### src/rtl/mem_sched_pkg.sv
// Shared helpers for the memory round-robin scheduler: one-hot decoding
// and the depth of the read-tag pipeline relative to memory latency.
package mem_sched_pkg;

  // Widest requester vector the one-hot decoder accepts.
  localparam int MAX_N = 32;

  // Tag pipeline runs one stage past the memory latency: one stage for the
  // command issue register, MEM_LAT stages for the macro itself.
  localparam int TAG_EXTRA = 1;

  function automatic int tag_depth(input int mem_lat);
    return mem_lat + TAG_EXTRA;
  endfunction

  // Index of the set bit in a one-hot vector (0 when the vector is zero).
  function automatic int unsigned onehot_to_index(input logic [MAX_N-1:0] oh);
    int unsigned idx;
    idx = 0;
    for (int i = 0; i < MAX_N; i++) begin
      if (oh[i]) idx = idx | unsigned'(i);
    end
    return idx;
  endfunction

endpackage

### src/rtl/mem_rr_pick.sv
// Combinational round-robin picker: either holds the sticky requester or
// grants the first valid requester found scanning upward from start.
module rr_pick #(
  parameter int N = 4
) (
  input  logic [N-1:0]         req,
  input  logic [$clog2(N)-1:0] start,
  input  logic                 sticky_en,
  input  logic [$clog2(N)-1:0] sticky_idx,
  output logic [N-1:0]         grant
);

  localparam int IDX_W = $clog2(N);

  // Sticky tenure wins outright; otherwise a wrapping first-valid scan.
  always_comb begin
    logic             found;
    logic [IDX_W-1:0] idx;
    grant = '0;
    found = 1'b0;
    idx   = '0;
    if (sticky_en) begin
      grant[sticky_idx] = req[sticky_idx];
    end else begin
      for (int k = 0; k < N; k++) begin
        idx = IDX_W'((int'(start) + k) % N);
        if (!found && req[idx]) begin
          grant[idx] = 1'b1;
          found      = 1'b1;
        end
      end
    end
  end

endmodule

### src/rtl/mem_rr_scheduler.sv
// Shares one single-port synchronous memory among N requesters using
// round-robin arbitration with a burst quantum. Commands are registered
// onto the memory port; read data is routed back by a one-hot tag pipeline.
module mem_rr_scheduler
  import mem_sched_pkg::*;
#(
  parameter int N          = 4,
  parameter int ADDR_WIDTH = 8,
  parameter int DATA_WIDTH = 32,
  parameter int MEM_LAT    = 1,
  parameter int QUANTUM    = 4
) (
  input  logic                             clk,
  input  logic                             rst,
  input  logic [N-1:0]                     req_valid,
  output logic [N-1:0]                     req_ready,
  input  logic [N-1:0]                     req_we,
  input  logic [N-1:0][ADDR_WIDTH-1:0]     req_addr,
  input  logic [N-1:0][DATA_WIDTH-1:0]     req_wdata,
  output logic [N-1:0]                     rsp_valid,
  output logic [DATA_WIDTH-1:0]            rsp_data,
  output logic                             mem_en,
  output logic                             mem_we,
  output logic [ADDR_WIDTH-1:0]            mem_addr,
  output logic [DATA_WIDTH-1:0]            mem_wdata,
  input  logic [DATA_WIDTH-1:0]            mem_rdata
);

  localparam int IDX_W     = $clog2(N);
  localparam int CNT_W     = $clog2(QUANTUM + 1);
  localparam int TAG_DEPTH = tag_depth(MEM_LAT);

  logic [IDX_W-1:0]              cur;
  logic [CNT_W-1:0]              cnt;
  logic [IDX_W-1:0]              start;
  logic                          sticky;
  logic [N-1:0]                  pick;
  logic [N-1:0]                  grant;
  logic                          any_grant;
  logic [IDX_W-1:0]              gidx;
  logic [TAG_DEPTH-1:0][N-1:0]   tag_p;

  // Tenure continues while the quantum has room and the owner still asks.
  assign sticky = (cnt != '0) && (cnt < CNT_W'(QUANTUM)) && req_valid[cur];
  assign start  = (cur == IDX_W'(N - 1)) ? '0 : cur + IDX_W'(1);

  rr_pick #(.N(N)) u_pick (
    .req        (req_valid),
    .start      (start),
    .sticky_en  (sticky),
    .sticky_idx (cur),
    .grant      (pick)
  );

  assign grant     = rst ? '0 : pick;
  assign req_ready = grant;
  assign any_grant = |grant;
  assign gidx      = IDX_W'(onehot_to_index(MAX_N'(grant)));

  // Arbitration state: owner index and consecutive-grant count.
  always_ff @(posedge clk) begin
    if (rst) begin
      cur <= IDX_W'(N - 1);
      cnt <= '0;
    end else if (!any_grant) begin
      cnt <= '0;
    end else if (gidx == cur) begin
      cnt <= (cnt >= CNT_W'(QUANTUM)) ? CNT_W'(1) : cnt + CNT_W'(1);
    end else begin
      cur <= gidx;
      cnt <= CNT_W'(1);
    end
  end

  // Stage p0 -> memory port: register the accepted command.
  always_ff @(posedge clk) begin
    if (rst) begin
      mem_en    <= 1'b0;
      mem_we    <= 1'b0;
      mem_addr  <= '0;
      mem_wdata <= '0;
    end else if (any_grant) begin
      mem_en    <= 1'b1;
      mem_we    <= req_we[gidx];
      mem_addr  <= req_addr[gidx];
      mem_wdata <= req_wdata[gidx];
    end else begin
      mem_en    <= 1'b0;
      mem_we    <= 1'b0;
    end
  end

  // Read tag pipeline: one-hot owner of each read, aligned with mem_rdata.
  always_ff @(posedge clk) begin
    if (rst) begin
      tag_p <= '0;
    end else begin
      tag_p[0] <= grant & ~req_we;
      for (int d = 1; d < TAG_DEPTH; d++) begin
        tag_p[d] <= tag_p[d-1];
      end
    end
  end

  // Response stage: steer read data to the tagged requester, zero otherwise.
  always_comb begin
    rsp_valid = tag_p[TAG_DEPTH-1];
    rsp_data  = (|tag_p[TAG_DEPTH-1]) ? mem_rdata : '0;
  end

endmodule

### config.mk
export PLATFORM = asap7
export DESIGN_NAME = mem_rr_scheduler
export DESIGN_NICKNAME = d
export VERILOG_FILES = /design/src/rtl/mem_sched_pkg.sv /design/src/rtl/mem_rr_pick.sv /design/src/rtl/mem_rr_scheduler.sv
export SDC_FILE = /design/constraint.sdc
export NUM_CORES = 1
export LEC_CHECK = 0
export ABC_AREA = 1
export BUFFER_PORTS_ARGS = -buffer_cell BUFx2_ASAP7_75t_R
export CORE_UTILIZATION = 36
export CORNER = BC
export DETAILED_ROUTE_END_ITERATION = 8
export MAX_ROUTING_LAYER = M5
export PLACE_DENSITY_LB_ADDON = 0.2
export SETUP_SLACK_MARGIN = 2.0
export SKIP_LAST_GASP = 1
export SLEW_MARGIN = 20
export SYNTH_ARGS = -nofsm -noshare
export SYNTH_HDL_FRONTEND = slang
export SYNTH_SLANG_ARGS = --single-unit
### constraint.sdc
# times in ps, capacitances in fF
create_clock -name clk -period 690 [get_ports clk]
set_clock_uncertainty 20 [all_clocks]
set_input_delay 69 -clock clk [delete_from_list [all_inputs] [get_ports clk]]
set_output_delay 69 -clock clk [all_outputs]
set_load 5 [all_outputs]
* Word level (Yosys, flattened, before mapping)
Index checks and enable logic that the tools add are counted.
W data, S select, Z words.
** Cells by class
- Add/sub/neg operators :: 5
- Multipliers :: 0
- Divide/modulo/power cells :: 0
- Order comparisons :: 13
- Eq/ne operators :: 2
- Shifts and indexed selects :: 0
- Mux-type cells :: 49
- Bitwise operators :: 8
- Reductions and logical operators :: 19
** Operator list (count)
- $bmux W32 S2 :: 1
- $mux W32 :: 2
- $mux W4 :: 9
- $mux W1 :: 21
- $lt A2 B3 Y1 const B :: 6
- $bmux W8 S2 :: 1
- $bmux W1 S2 :: 6
- $or A4 B4 Y4 :: 3
- $reduce_or A4 Y1 :: 3
- $demux W1 S2 :: 5
- $ge A2 B1 Y1 const B :: 5
- $logic_and A1 B1 Y1 :: 10
- $and A4 B4 Y4 :: 2
- $mux W8 :: 1
- $mux W2 :: 3
- $add A2 B1 Y2 const B :: 2
- $add A2 B2 Y2 const B :: 2
- $not A4 Y4 :: 1
- $add A3 B1 Y3 const B :: 1
- $ge A3 B3 Y1 const B :: 1
- $logic_not A1 Y1 :: 3
- $lt A3 B3 Y1 const B :: 1
- $reduce_bool A3 Y1 :: 1
- $eq A2 B2 Y1 :: 1
- 4 further kinds :: 5
** Word-level totals
- Register bits after elaboration :: 55
- Bits in latches :: 0
- RAM bits :: 0
- Memory bits (read-only) :: 0
- Bits of input ports :: 202
- Word-level logic and storage cells :: 105
- Memories kept :: 0

* Depth between registers and ports, before layout
Gate-level depths: netlist (run 1).
- Word-level depth :: 25
- Gate-level depth with buffers :: 17
- Mapped depth without buffers :: 15

* Hierarchy
Synthesis (run 1) repeated with hierarchy kept, for this count alone.
** Second synthesis, totals
- Cell total of the unflattened synthesis :: 681
- Area total of the unflattened synthesis :: 74.154 sq um
** Modules (own cells, without submodules)
- mem_rr_scheduler :: times used 1, cells each 599, area an instance 66.179 sq um
- rr_pick :: times used 1, cells each 82, area an instance 7.975 sq um

* Worst setup path before layout (run 1)
No wires, ideal clock.
- Path kind :: reg2reg
- Start point :: register cur[0]
- End point :: register mem_addr[2]
- Data arrival time :: 286.9 ps
- Required time :: 655.2 ps
- Path slack :: 368.3 ps
- Cell stages (with the launch flop) :: 17
- Buffers on the path :: 3
- Clock period less this slack :: 321.7 ps
- Cells stage by stage :: DFFHQNx1 -> BUFx6f -> XNOR2x2 -> OAI21x1 -> NAND2x2 -> NAND2x2 -> NAND2x1 -> NAND2x1 -> AOI21x1 -> OAI21x1 -> NAND2x2 -> INVx2 -> BUFx6f -> BUFx6f -> AOI21x1 -> NOR2x1 -> AOI21x1
** Between the ends
- Cells in the longest elaborated chain, start to end :: 24
** RTL lines
- from (decl) :: RTL line mem_rr_scheduler.sv:33 : logic [IDX_W-1:0] cur;
- from (signal assigned) :: RTL line mem_rr_scheduler.sv:63 : cur <= IDX_W'(N - 1);
- from (signal assigned) :: RTL line mem_rr_scheduler.sv:70 : cur <= gidx;
- branches (longest 17 deep; another with $lt A2 B3 Y1)
- $mux W4 (*) :: RTL line mem_rr_pick.sv:22 : if (sticky_en) begin
- $mux W4 (*) :: RTL line mem_rr_scheduler.sv:55 : assign grant = rst ? '0 : pick;
- $mux W1 :: RTL line mem_sched_pkg.sv:21 : if (oh[i]) idx = idx | unsigned'(i);
- $mux W2 (2 in series) :: RTL line mem_sched_pkg.sv:21
- $bmux W8 S2 :: RTL line mem_rr_scheduler.sv:85 : mem_addr <= req_addr[gidx];
- $mux W8 (implied by the code) :: RTL line mem_rr_scheduler.sv:85
- to (signal assigned) :: RTL line mem_rr_scheduler.sv:85
- to (decl) :: RTL line mem_rr_scheduler.sv:24 : output logic [ADDR_WIDTH-1:0] mem_addr,
Mark *: on every way between the ends. The select of a mux whose other input is x is not followed.
A chain may end at the register's enable or synchronous reset.

* Worst setup path in the final report (run 1)
- Start point :: register cur[0]
- End point :: register mem_we
** Between the ends
- Cells in the longest elaborated chain, start to end :: 24
** RTL lines
- branches (longest 17 deep; another with $lt A2 B3 Y1)
- $mux W4 (*) :: RTL line mem_rr_pick.sv:22
- $mux W4 (*) :: RTL line mem_rr_scheduler.sv:55
- $mux W1 :: RTL line mem_sched_pkg.sv:21
- $mux W2 (2 in series) :: RTL line mem_sched_pkg.sv:21
- $bmux W1 S2 :: RTL line mem_rr_scheduler.sv:84 : mem_we <= req_we[gidx];
- $mux W1 (implied by the code) :: RTL line mem_rr_scheduler.sv:84
- to (signal assigned) :: RTL line mem_rr_scheduler.sv:84
- to (decl) :: RTL line mem_rr_scheduler.sv:23 : output logic mem_we,
Marks and branches as above.

==> results of run 1 <==
[registers in the layout, summed over array words and instances (netlist names)]
signal	cells
mem_wdata	32
rsp_valid	4
tag_p	4
mem_addr	8
mem_we	1
cnt	3
cur	2
mem_en	1
[placed cells by master (no fill, tap or decap), drive strengths merged]
cell,n
AND2,52
AND3,18
AO21,26
AOI21,60
AOI211,13
BUF,298
DFFHQN,55
INV,89
NAND2,180
NAND3,5
NOR2,56
NOR3,32
OA21,3
OAI21,58
OR2,1
OR4,1
XNOR2,1
XOR2,1
[kinds of logic after synthesis]
kind of cell | Yosys count | share of synthesized area [%]
flip-flops | 55 | 21.08
XOR/XNOR | 2 | 0.4217
AO/OA/AOI/OAI | 160 | 24.48
buffers and inverters | 137 | 10.31
AND/OR/NAND/NOR | 345 | 43.70
[area by class of cell]
class                      instances  area (um^2)
clock buffer                       7       0.8602
clock inverter                     1      0.07290
fill                            1175        109.4
inverter                          88        3.907
multi-input combinational        507        52.24
sequential                        55        16.04
tap                              106        3.091
timing repair buffer             291        21.45
[critical path: cells and delay by family (launching register included)]
family	cells	cell delay, ps
simple gates	6	206
buf+inv	4	104
flops	1	97
compound gates	3	55
[power by group]
group | internal (mW) | switching, mW | total, mW
Sequential | 0.216 | 0.0326 | 0.248
Combinational | 0.371 | 0.688 | 1.06
Clock | 0.0316 | 0.0403 | 0.0719
Total | 0.618 | 0.761 | 1.38
[routing by layer]
metal | track usage (%) | vias up
M7 | - | -
M6 | - | 0
M5 | 3.832 | 0
M4 | 4.068 | 124
M3 | 15.05 | 402
M2 | 20.30 | 3113
M1 | - | 2687
[through the flow]
step                util [%]  power, mW  area, um^2  setup WS [ps]
global route           47.16      1.443       97.66          160.4
detailed placement     46.71      1.321       96.72          177.0
floorplan                  -      1.170       76.06          368.3
finish                 47.16      1.380       97.66          185.0
global placement       46.71      1.319       96.72          179.6
CTS                    47.16      1.392       97.66          176.6
[worst paths after layout]
check,end,cells past startpoint,slack [ps],from
hold reg to reg,rsp_valid[1],1,13,tag_p[1]
hold / removal,tag_p[2],2,12,req_we[2]
setup reg to reg,mem_we,13,185,cur[0]
setup / recovery,mem_we,13,185,cur[0]
==> impl_metrics.tcl, run 1 <==
set metrics [dict create \
    run_status "finished, final reports clean" \
    clk-insertion-delay-late_ps 45 \
    route.detailed.vias_per_inst 5.996 \
    port-buffer-count 283 \
    initialDrtViolationCount 79 \
    worst_ep_required_time_ps 704 \
    wl_m2_um 811 \
    cts_num_sinks 55 \
    endpoint_kind "flip-flop" \
    dp_hpwl_um 1571 \
    hold-worst-slack_ps 12.01 \
    powerDensity_nw_per_um2 14130 \
    dr.max_layer_used "M5" \
    dr.pass1.iters 3 \
    placed_cells_incl_taps 1047 \
    vias 6326 \
    yosys.area.top_type_share_pct 21.08 \
    htree_levels 2 \
    post_route_cells_drive_above_1_share_pct 38.78 \
    detail-route-antenna-nets 0 \
    rsz_0062_raised_after_global_routing "no" \
    yosys-top-cells-area "DFFHQNx1_ASAP7_75t_R 21%, NAND2x1_ASAP7_75t_R 20%, AOI21x1_ASAP7_75t_R 9.2%, OAI21x1_ASAP7_75t_R 8.9%, NOR3x1_ASAP7_75t_R 6.7%" \
    synth-async-reset-ratio_pct 0 \
    max_slew.worst_pin.slew_ps 167.2 \
    worst_path_most_repeated_cell "NOR2x1_ASAP7_75t_R" \
    worst_slew_margin_rel_pct 47.74 \
    grt.overflow.total 0 \
    arrival_ps 519 \
    final.setup.tns_ps 0 \
    route.final.wire_length_um 1987 \
    cts_tree "done" \
    drc 0 \
    routed-wl-m4_um 230 \
    cells_along_the_critical_path "INVx2 -> NOR2x1 -> NOR2x1 -> NOR2x1 -> INVx1 -> NOR2x1 -> OA21x2 -> OAI21x1 -> NAND2x2 -> INVx2 -> NAND2x1 -> INVx1 -> OAI21x1" \
    post-cts-setup-buffers 0 \
    vdd_ir_drop_max_v 0.005267 \
    syn-cell-area_um2 76.06 \
    slew_violations 0 \
    drv.max_cap_violation_count 0 \
    yosysSeqAreaShare_pct 21.08 \
    syn_to_final_growth_pct 28.39 \
    layout.nets 1150 \
    grt_pass1_wl_um 3117 \
    gp_routability_congestion 0.6013 \
    report.final.hold_viol_count 0 \
    cts.repair.resized 0 \
    top_cells_by_instance_count_after_synthesis "176 x NAND2x1_ASAP7_75t_R, 85 x INVx1_ASAP7_75t_R, 60 x AOI21x1_ASAP7_75t_R" \
    synth_ff_type "DFFHQNx1_ASAP7_75t_R" \
    first_global_vias 6103 \
    synth_fp_nets 901 \
    max-clock-path-buffers 2 \
    cts_root_buffer "BUFx4_ASAP7_75t_R" \
    min_period_over_period_pct 73.19 \
    cts.clk_slew.worst_paths_ps 22 \
    fp.dieArea_um2 273.4 \
    yosysUniqueCellTypes 23 \
    routed-wl-m3_um 814 \
    std_cell_rows 53 \
    post_layout_nonfiller_instances 1055 \
    insertedDiodeCount 0 \
    setup_viol_count_final 0 \
    wl_per_cell_um 1.883 \
    max_clock_freq_mhz 1980 \
    syn_area_per_cell_um2 0.1088 \
    grt_start_max_net_pins 45 \
    cp_slowest_stage_delay_ps 97 \
    synth.yosys.warnings 1 \
    floorplan.core_area_um2 207.1 \
    path_class "flip-flop to flip-flop" \
    worst_hold_path_type "primary input to flip-flop" \
    yosysMostFrequentCell "NAND2x1_ASAP7_75t_R" \
    die_w_um 16.54 \
    num_io_pins 284 \
    finalCriticalPeriod_ps 505.0 \
    critPathLaunchType "flip-flop" \
    grt_util_all_layers_pct 11.37 \
    die_h_um 16.54 \
    ys_ff_latch 55 \
    path_max_fanout 27 \
    synth_area_leader_cell "DFFHQNx1_ASAP7_75t_R" \
    post_synth_inst_count 699 \
    postCtsHoldBufs 0 \
    number_of_buffers_added_by_the_clock_tree_synthesis_step 5 \
    p_leak_nw 58.99 \
    start_util_pct 36.73 \
    critPathSlowestCell "DFFHQNx1_ASAP7_75t_R" \
]
(Power assumes the default switching activity.)
==> run 2, diff against run 1 <==
clock period = 490 ps   (was 690 ps; I/O delays follow)
==> run 2 against run 1 <==
Effect of this change: critical path depth up 1; global-route usage up 0.24 points; critical path type unchanged; fmax up 18%; highest routed layer unchanged; sequential cell count unchanged; routed wire length up 0.86%; worst hold slack worse by 9.8 ps; cell count up 0.85%; critical endpoint unchanged; non-clock buffer count up 9; register-to-register slack worse by 120 ps.
==> impl_metrics.tcl, run 2 (same netlist as run 1, synthesis figures left out) <==
set metrics [dict create \
    cts_root_buffer "BUFx4_ASAP7_75t_R" \
    power.total_mw 2.005 \
    wl_per_cell_um 1.883 \
    cts.repair.resized 0 \
    finalCriticalPeriod_ps 426.9 \
    number_of_buffers_added_by_the_clock_tree_synthesis_step 5 \
    route.detailed.vias_per_inst 6.049 \
    worst_slew_margin_rel_pct 51.58 \
    floorplan.core_area_um2 207.1 \
    setup_viol_count_final 0 \
    start_util_pct 36.73 \
    gp_routability_congestion 0.5936 \
    postCtsHoldBufs 4 \
    drc 0 \
    hold-worst-slack_ps 2.232 \
    max_clock_freq_mhz 2343 \
    detail-route-antenna-nets 0 \
    power.internal_uw 923.3 \
    vdd_ir_drop_max_v 0.007468 \
    port-buffer-count 283 \
    final_cell_mix "287 x BUFx2_ASAP7_75t_R, 175 x NAND2x1_ASAP7_75t_R, 84 x INVx1_ASAP7_75t_R, 60 x AOI21x1_ASAP7_75t_R, 58 x OAI21x1_ASAP7_75t_R" \
    clk-insertion-delay-late_ps 46 \
    fp.dieArea_um2 273.4 \
    post_route_cells_drive_above_1_share_pct 39.35 \
    layout.core_utilization_pct 47.89 \
    grt_pass1_wl_um 3207 \
    endpoint_kind "flip-flop" \
    seq_power_share_pct 16.8 \
    switching_power_mw 1.082 \
    max_slew.worst_pin.slew_ps 155.0 \
    std_cell_rows 53 \
    final.setup.tns_ps 0 \
    first_global_vias 6199 \
    worst_hold_path_type "primary input to flip-flop" \
    final_common_cell "BUFx2_ASAP7_75t_R" \
    cts_tree "done" \
    syn_to_final_growth_pct 30.40 \
    post-cts-setup-buffers 0 \
    dp_hpwl_um 1589 \
    report.final.hold_viol_count 0 \
    dr.max_layer_used "M5" \
    max-clock-path-buffers 2 \
    cts.clk_slew.worst_paths_ps 23 \
    path_max_fanout 21 \
    sw_ratio_pct 53.96 \
    critPathLaunchType "flip-flop" \
    insertedDiodeCount 0 \
    path_class "flip-flop to flip-flop" \
    postLayoutSetupSlackWorst_ps 63.10 \
    largest_reg_flops 32 \
    routed-wl-m3_um 821 \
    vias 6436 \
    initialDrtViolationCount 78 \
    die_h_um 16.54 \
    fillers 1190 \
    largest-register "mem_wdata" \
    top_regs "mem_wdata: 32 flops, mem_addr: 8 flops" \
    grt_start_max_net_pins 55 \
    worst_ep_required_time_ps 507 \
    dr.pass1.iters 4 \
    grt_util_all_layers_pct 11.61 \
    run_status "finished, final reports clean" \
    drv.max_cap_violation_count 0 \
    p_leak_nw 60.53 \
    routed-wl-m4_um 230 \
    slew_violations 0 \
    htree_levels 2 \
    rsz_0062_raised_after_global_routing "no" \
    num_io_pins 284 \
    comb_pwr_share_pct 75.6 \
    route.final.wire_length_um 2004 \
    die_w_um 16.54 \
    grt.overflow.total 0 \
    p_clk_share_pct 7.6 \
    layout.nets 1159 \
    arrival_ps 444 \
    powerDensity_nw_per_um2 20220 \
    wl_m2_um 821 \
    place_worst_setup_slack_ps 63.92 \
    min_period_over_period_pct 87.12 \
    cts_num_sinks 55 \
]
[run 2: changes by cell type in the layout (fill, tap and decap cells not counted), sizes merged]
cell and change:
INV -1, BUF +10
[run 2: power groups by stage]
stage | sequential [mW] | combinational, mW | clock, mW
6_report | 0.338 | 1.52 | 0.152
3_3_place_gp | 0.345 | 1.52 | 0
4_1_cts | 0.338 | 1.52 | 0.155
3_5_place_dp | 0.346 | 1.52 | 0
5_1_grt | 0.341 | 1.59 | 0.159
2_1_floorplan | 0.342 | 1.31 | 0
[run 2: cell type report]
class,count,area [um^2],share of cell area (%)
clock buffers,8,1.618,1.632
well taps,106,3.091,3.116
multi-input cells,507,52.24,52.67
flip-flops and latches,55,16.04,16.17
inverters,88,3.907,3.939
repair buffers,300,22.29,22.48
[run 2: final timing paths]
check	end	cells after the start	startpoint	slack (ps)
worst min register to register	rsp_valid[1]	1	tag_p[1]	14
worst min-delay path	rsp_valid[1]	2	rst	2
worst max register to register	mem_we	14	cur[0]	63
worst max-delay path	mem_we	14	cur[0]	63
[run 2: critical path, cell delays in order (launching register included)]
cell and delay, ps:
DFFHQNx1_ASAP7_75t_R 75, INVx2_ASAP7_75t_R 34, NOR2x1_ASAP7_75t_R 20, NOR2x1_ASAP7_75t_R 15
NOR2x1_ASAP7_75t_R 19, INVx1_ASAP7_75t_R 14, NOR2x1_ASAP7_75t_R 11, OA21x2_ASAP7_75t_R 19
OAI21x1_ASAP7_75t_R 20, NAND2x2_ASAP7_75t_R 19, INVx2_ASAP7_75t_R 37, NAND2x1_ASAP7_75t_R 23
BUFx3_ASAP7_75t_R 34, INVx1_ASAP7_75t_R 25, OAI21x1_ASAP7_75t_R 14
[run 2: stage by stage]
stage	std cells	cell area, um^2
after floorplan	699	76.06
after global placement	1052	97.28
after detailed placement	1052	97.28
after CTS	1064	99.19
after global routing	1064	99.19
final	1064	99.19
[run 2: metal layers]
layer	vias up	GRT usage, %
M1	2705	-
M2	3184	20.83
M3	420	15.44
M4	127	4.082
M5	0	3.773
M6	0	-
M7	-	-
==> run 3, diff against run 2 <==
CORE_MARGIN = 2   (was not set)
==> run 3 against run 2 <==
Effect of this change: non-clock buffer count is 1 higher; largest power group unchanged; utilization is 0.24 points lower; via count is 1.9% lower.
==> impl_metrics.tcl, run 3 (same netlist as run 1, synthesis figures left out) <==
set metrics [dict create \
    grt_pass1_wl_um 3361 \
    final.setup.tns_ps 0 \
    run_status "finished, final reports clean" \
    path_class "flip-flop to flip-flop" \
    floorplan.core_area_um2 207.1 \
    max_clock_freq_mhz 2291 \
    path_buf_inv 4 \
    slew_violations 0 \
    rsz_0062_raised_after_global_routing "no" \
    cts.clk_slew.worst_paths_ps 25 \
    seq_power_share_pct 17.1 \
    sw_ratio_pct 54.62 \
    detail-route-antenna-nets 0 \
    dp_hpwl_um 1858 \
    power.total_mw 1.985 \
    finalCriticalPeriod_ps 436.5 \
    grt.overflow.total 0 \
    cp_slowest_stage_delay_ps 81 \
    endpoint_kind "flip-flop" \
    final_cell_mix "290 x BUFx2_ASAP7_75t_R, 175 x NAND2x1_ASAP7_75t_R, 84 x INVx1_ASAP7_75t_R, 60 x AOI21x1_ASAP7_75t_R, 58 x OAI21x1_ASAP7_75t_R" \
    port-buffer-count 283 \
    wl_per_cell_um 2.115 \
    powerDensity_nw_per_um2 20110 \
    die_h_um 18.54 \
    path_max_fanout 20 \
    final_common_cell "BUFx2_ASAP7_75t_R" \
    postCtsHoldBufs 7 \
    cts_root_buffer "BUFx4_ASAP7_75t_R" \
    critPathSlowestCell "NAND2x1_ASAP7_75t_R" \
    cpLargestDelayFamily "simple AND/OR/NAND/NOR gates" \
    comb_pwr_share_pct 76.9 \
    largest-register "mem_wdata" \
    insertedDiodeCount 0 \
    num_io_pins 284 \
    route.final.wire_length_um 2253 \
    worst_path_most_repeated_cell "NOR2x1_ASAP7_75t_R" \
    critPathLaunchType "flip-flop" \
    p_leak_nw 59.77 \
    layout.nets 1160 \
    initialDrtViolationCount 121 \
    cts_tree "done" \
    post-cts-setup-buffers 0 \
    fp.dieArea_um2 343.5 \
    start_util_pct 36.73 \
    syn_to_final_growth_pct 29.75 \
    power.internal_uw 900.4 \
    routed-wl-m3_um 789 \
    wl_m2_um 938 \
    grt_start_max_net_pins 68 \
    route.detailed.vias_per_inst 5.930 \
    dr.pass1.iters 2 \
    drv.max_cap_violation_count 0 \
    grt_util_all_layers_pct 10.04 \
    std_cell_rows 53 \
    report.final.hold_viol_count 0 \
    vias 6315 \
    min_period_over_period_pct 89.09 \
    switching_power_mw 1.084 \
    max_slew.worst_pin.slew_ps 188.8 \
    top_regs "mem_wdata: 32 flops, mem_addr: 8 flops" \
    setup_viol_count_final 0 \
    vdd_ir_drop_max_v 0.01178 \
    first_global_vias 6063 \
    cells_along_the_critical_path "INVx2 -> NOR2x1 -> NOR2x1 -> NOR2x1 -> INVx1 -> NOR2x1 -> OA21x2 -> OAI21x1 -> OAI21x1 -> INVx2 -> NAND2x1 -> INVx1 -> OAI21x1" \
    worst_hold_path_type "primary input to flip-flop" \
    max-clock-path-buffers 2 \
    drc 0 \
    worst_slew_margin_rel_pct 41.00 \
    largest_reg_flops 32 \
    cts_num_sinks 55 \
    post_route_cells_drive_above_1_share_pct 39.42 \
    number_of_buffers_added_by_the_clock_tree_synthesis_step 5 \
    htree_levels 2 \
    fillers 1175 \
    gp_routability_congestion 0.6074 \
    p_clk_share_pct 6.1 \
    clk-insertion-delay-late_ps 46 \
    worst_ep_required_time_ps 505 \
    routed-wl-m4_um 301 \
    cts.repair.resized 0 \
    die_w_um 18.54 \
    arrival_ps 452 \
]
==> run 3: cell types whose count changed in the layout (fill, tap and decap cells not counted) <==
| cell | previous run | this run |
|---|---|---|
| INVx8_ASAP7_75t_R | 0 | 1 |
| BUFx12_ASAP7_75t_R | 1 | 0 |
| INVx5_ASAP7_75t_R | 0 | 1 |
| BUFx2_ASAP7_75t_R | 287 | 290 |
| BUFx24_ASAP7_75t_R | 2 | 1 |
| BUFx6f_ASAP7_75t_R | 4 | 2 |
==> run 3: worst min-delay path: cells and delay by family <==
kind                   cells  cell delay [ps]
buffers and inverters      2               24
AND/OR/NAND/NOR            1                9
==> run 3: path summary, 6_finish.rpt <==
kind	startpoint	end	slack, ps	cells past startpoint
hold / removal	req_we[2]	tag_p[2]	2	3
hold reg to reg	tag_p[3]	rsp_valid[3]	14	1
setup / recovery	cur[0]	mem_we	53	13
setup reg to reg	cur[0]	mem_we	53	13
==> run 3: final cells by class <==
cell class	instances	area [um^2]	area share (%)
multi-input cells	507	52.24	52.93
clock buffers	6	0.9477	0.9603
well taps	106	3.091	3.132
flip-flops and latches	55	16.04	16.25
clock inverters	2	0.2479	0.2511
inverters	88	3.907	3.959
repair buffers	301	22.22	22.51
==> run 3: power groups by stage <==
| stage | registers (mW) | clock network (mW) | logic, mW |
|---|---|---|---|
| after floorplan | 0.342 | 0 | 1.31 |
| after global placement | 0.346 | 0 | 1.52 |
| after detailed placement | 0.347 | 0 | 1.52 |
| after CTS | 0.339 | 0.123 | 1.53 |
| after global routing | 0.342 | 0.128 | 1.60 |
| final | 0.339 | 0.120 | 1.53 |
==> run 3: metal layers <==
metal | track usage, % | part of all wire (%) | vias to the layer above
M7 | - | 0 | -
M6 | - | 0 | 0
M5 | 4.761 | 9.9 | 0
M4 | 4.300 | 13 | 127
M3 | 11.56 | 35 | 394
M2 | 17.95 | 42 | 3087
M1 | - | - | 2707
==> run 3: metrics by stage <==
stage	hold WS, ps	cells	util, %	setup slack, ps	cell area, um^2
2_1_floorplan	12.84	699	-	168.3	76.06
3_3_place_gp	12.95	1050	46.83	56.15	96.99
3_5_place_dp	13.06	1050	46.83	48.98	96.99
4_1_cts	0.2173	1065	47.66	49.14	98.69
5_1_grt	0.2068	1065	47.66	30.24	98.69
6_report	1.878	1065	47.66	53.47	98.69
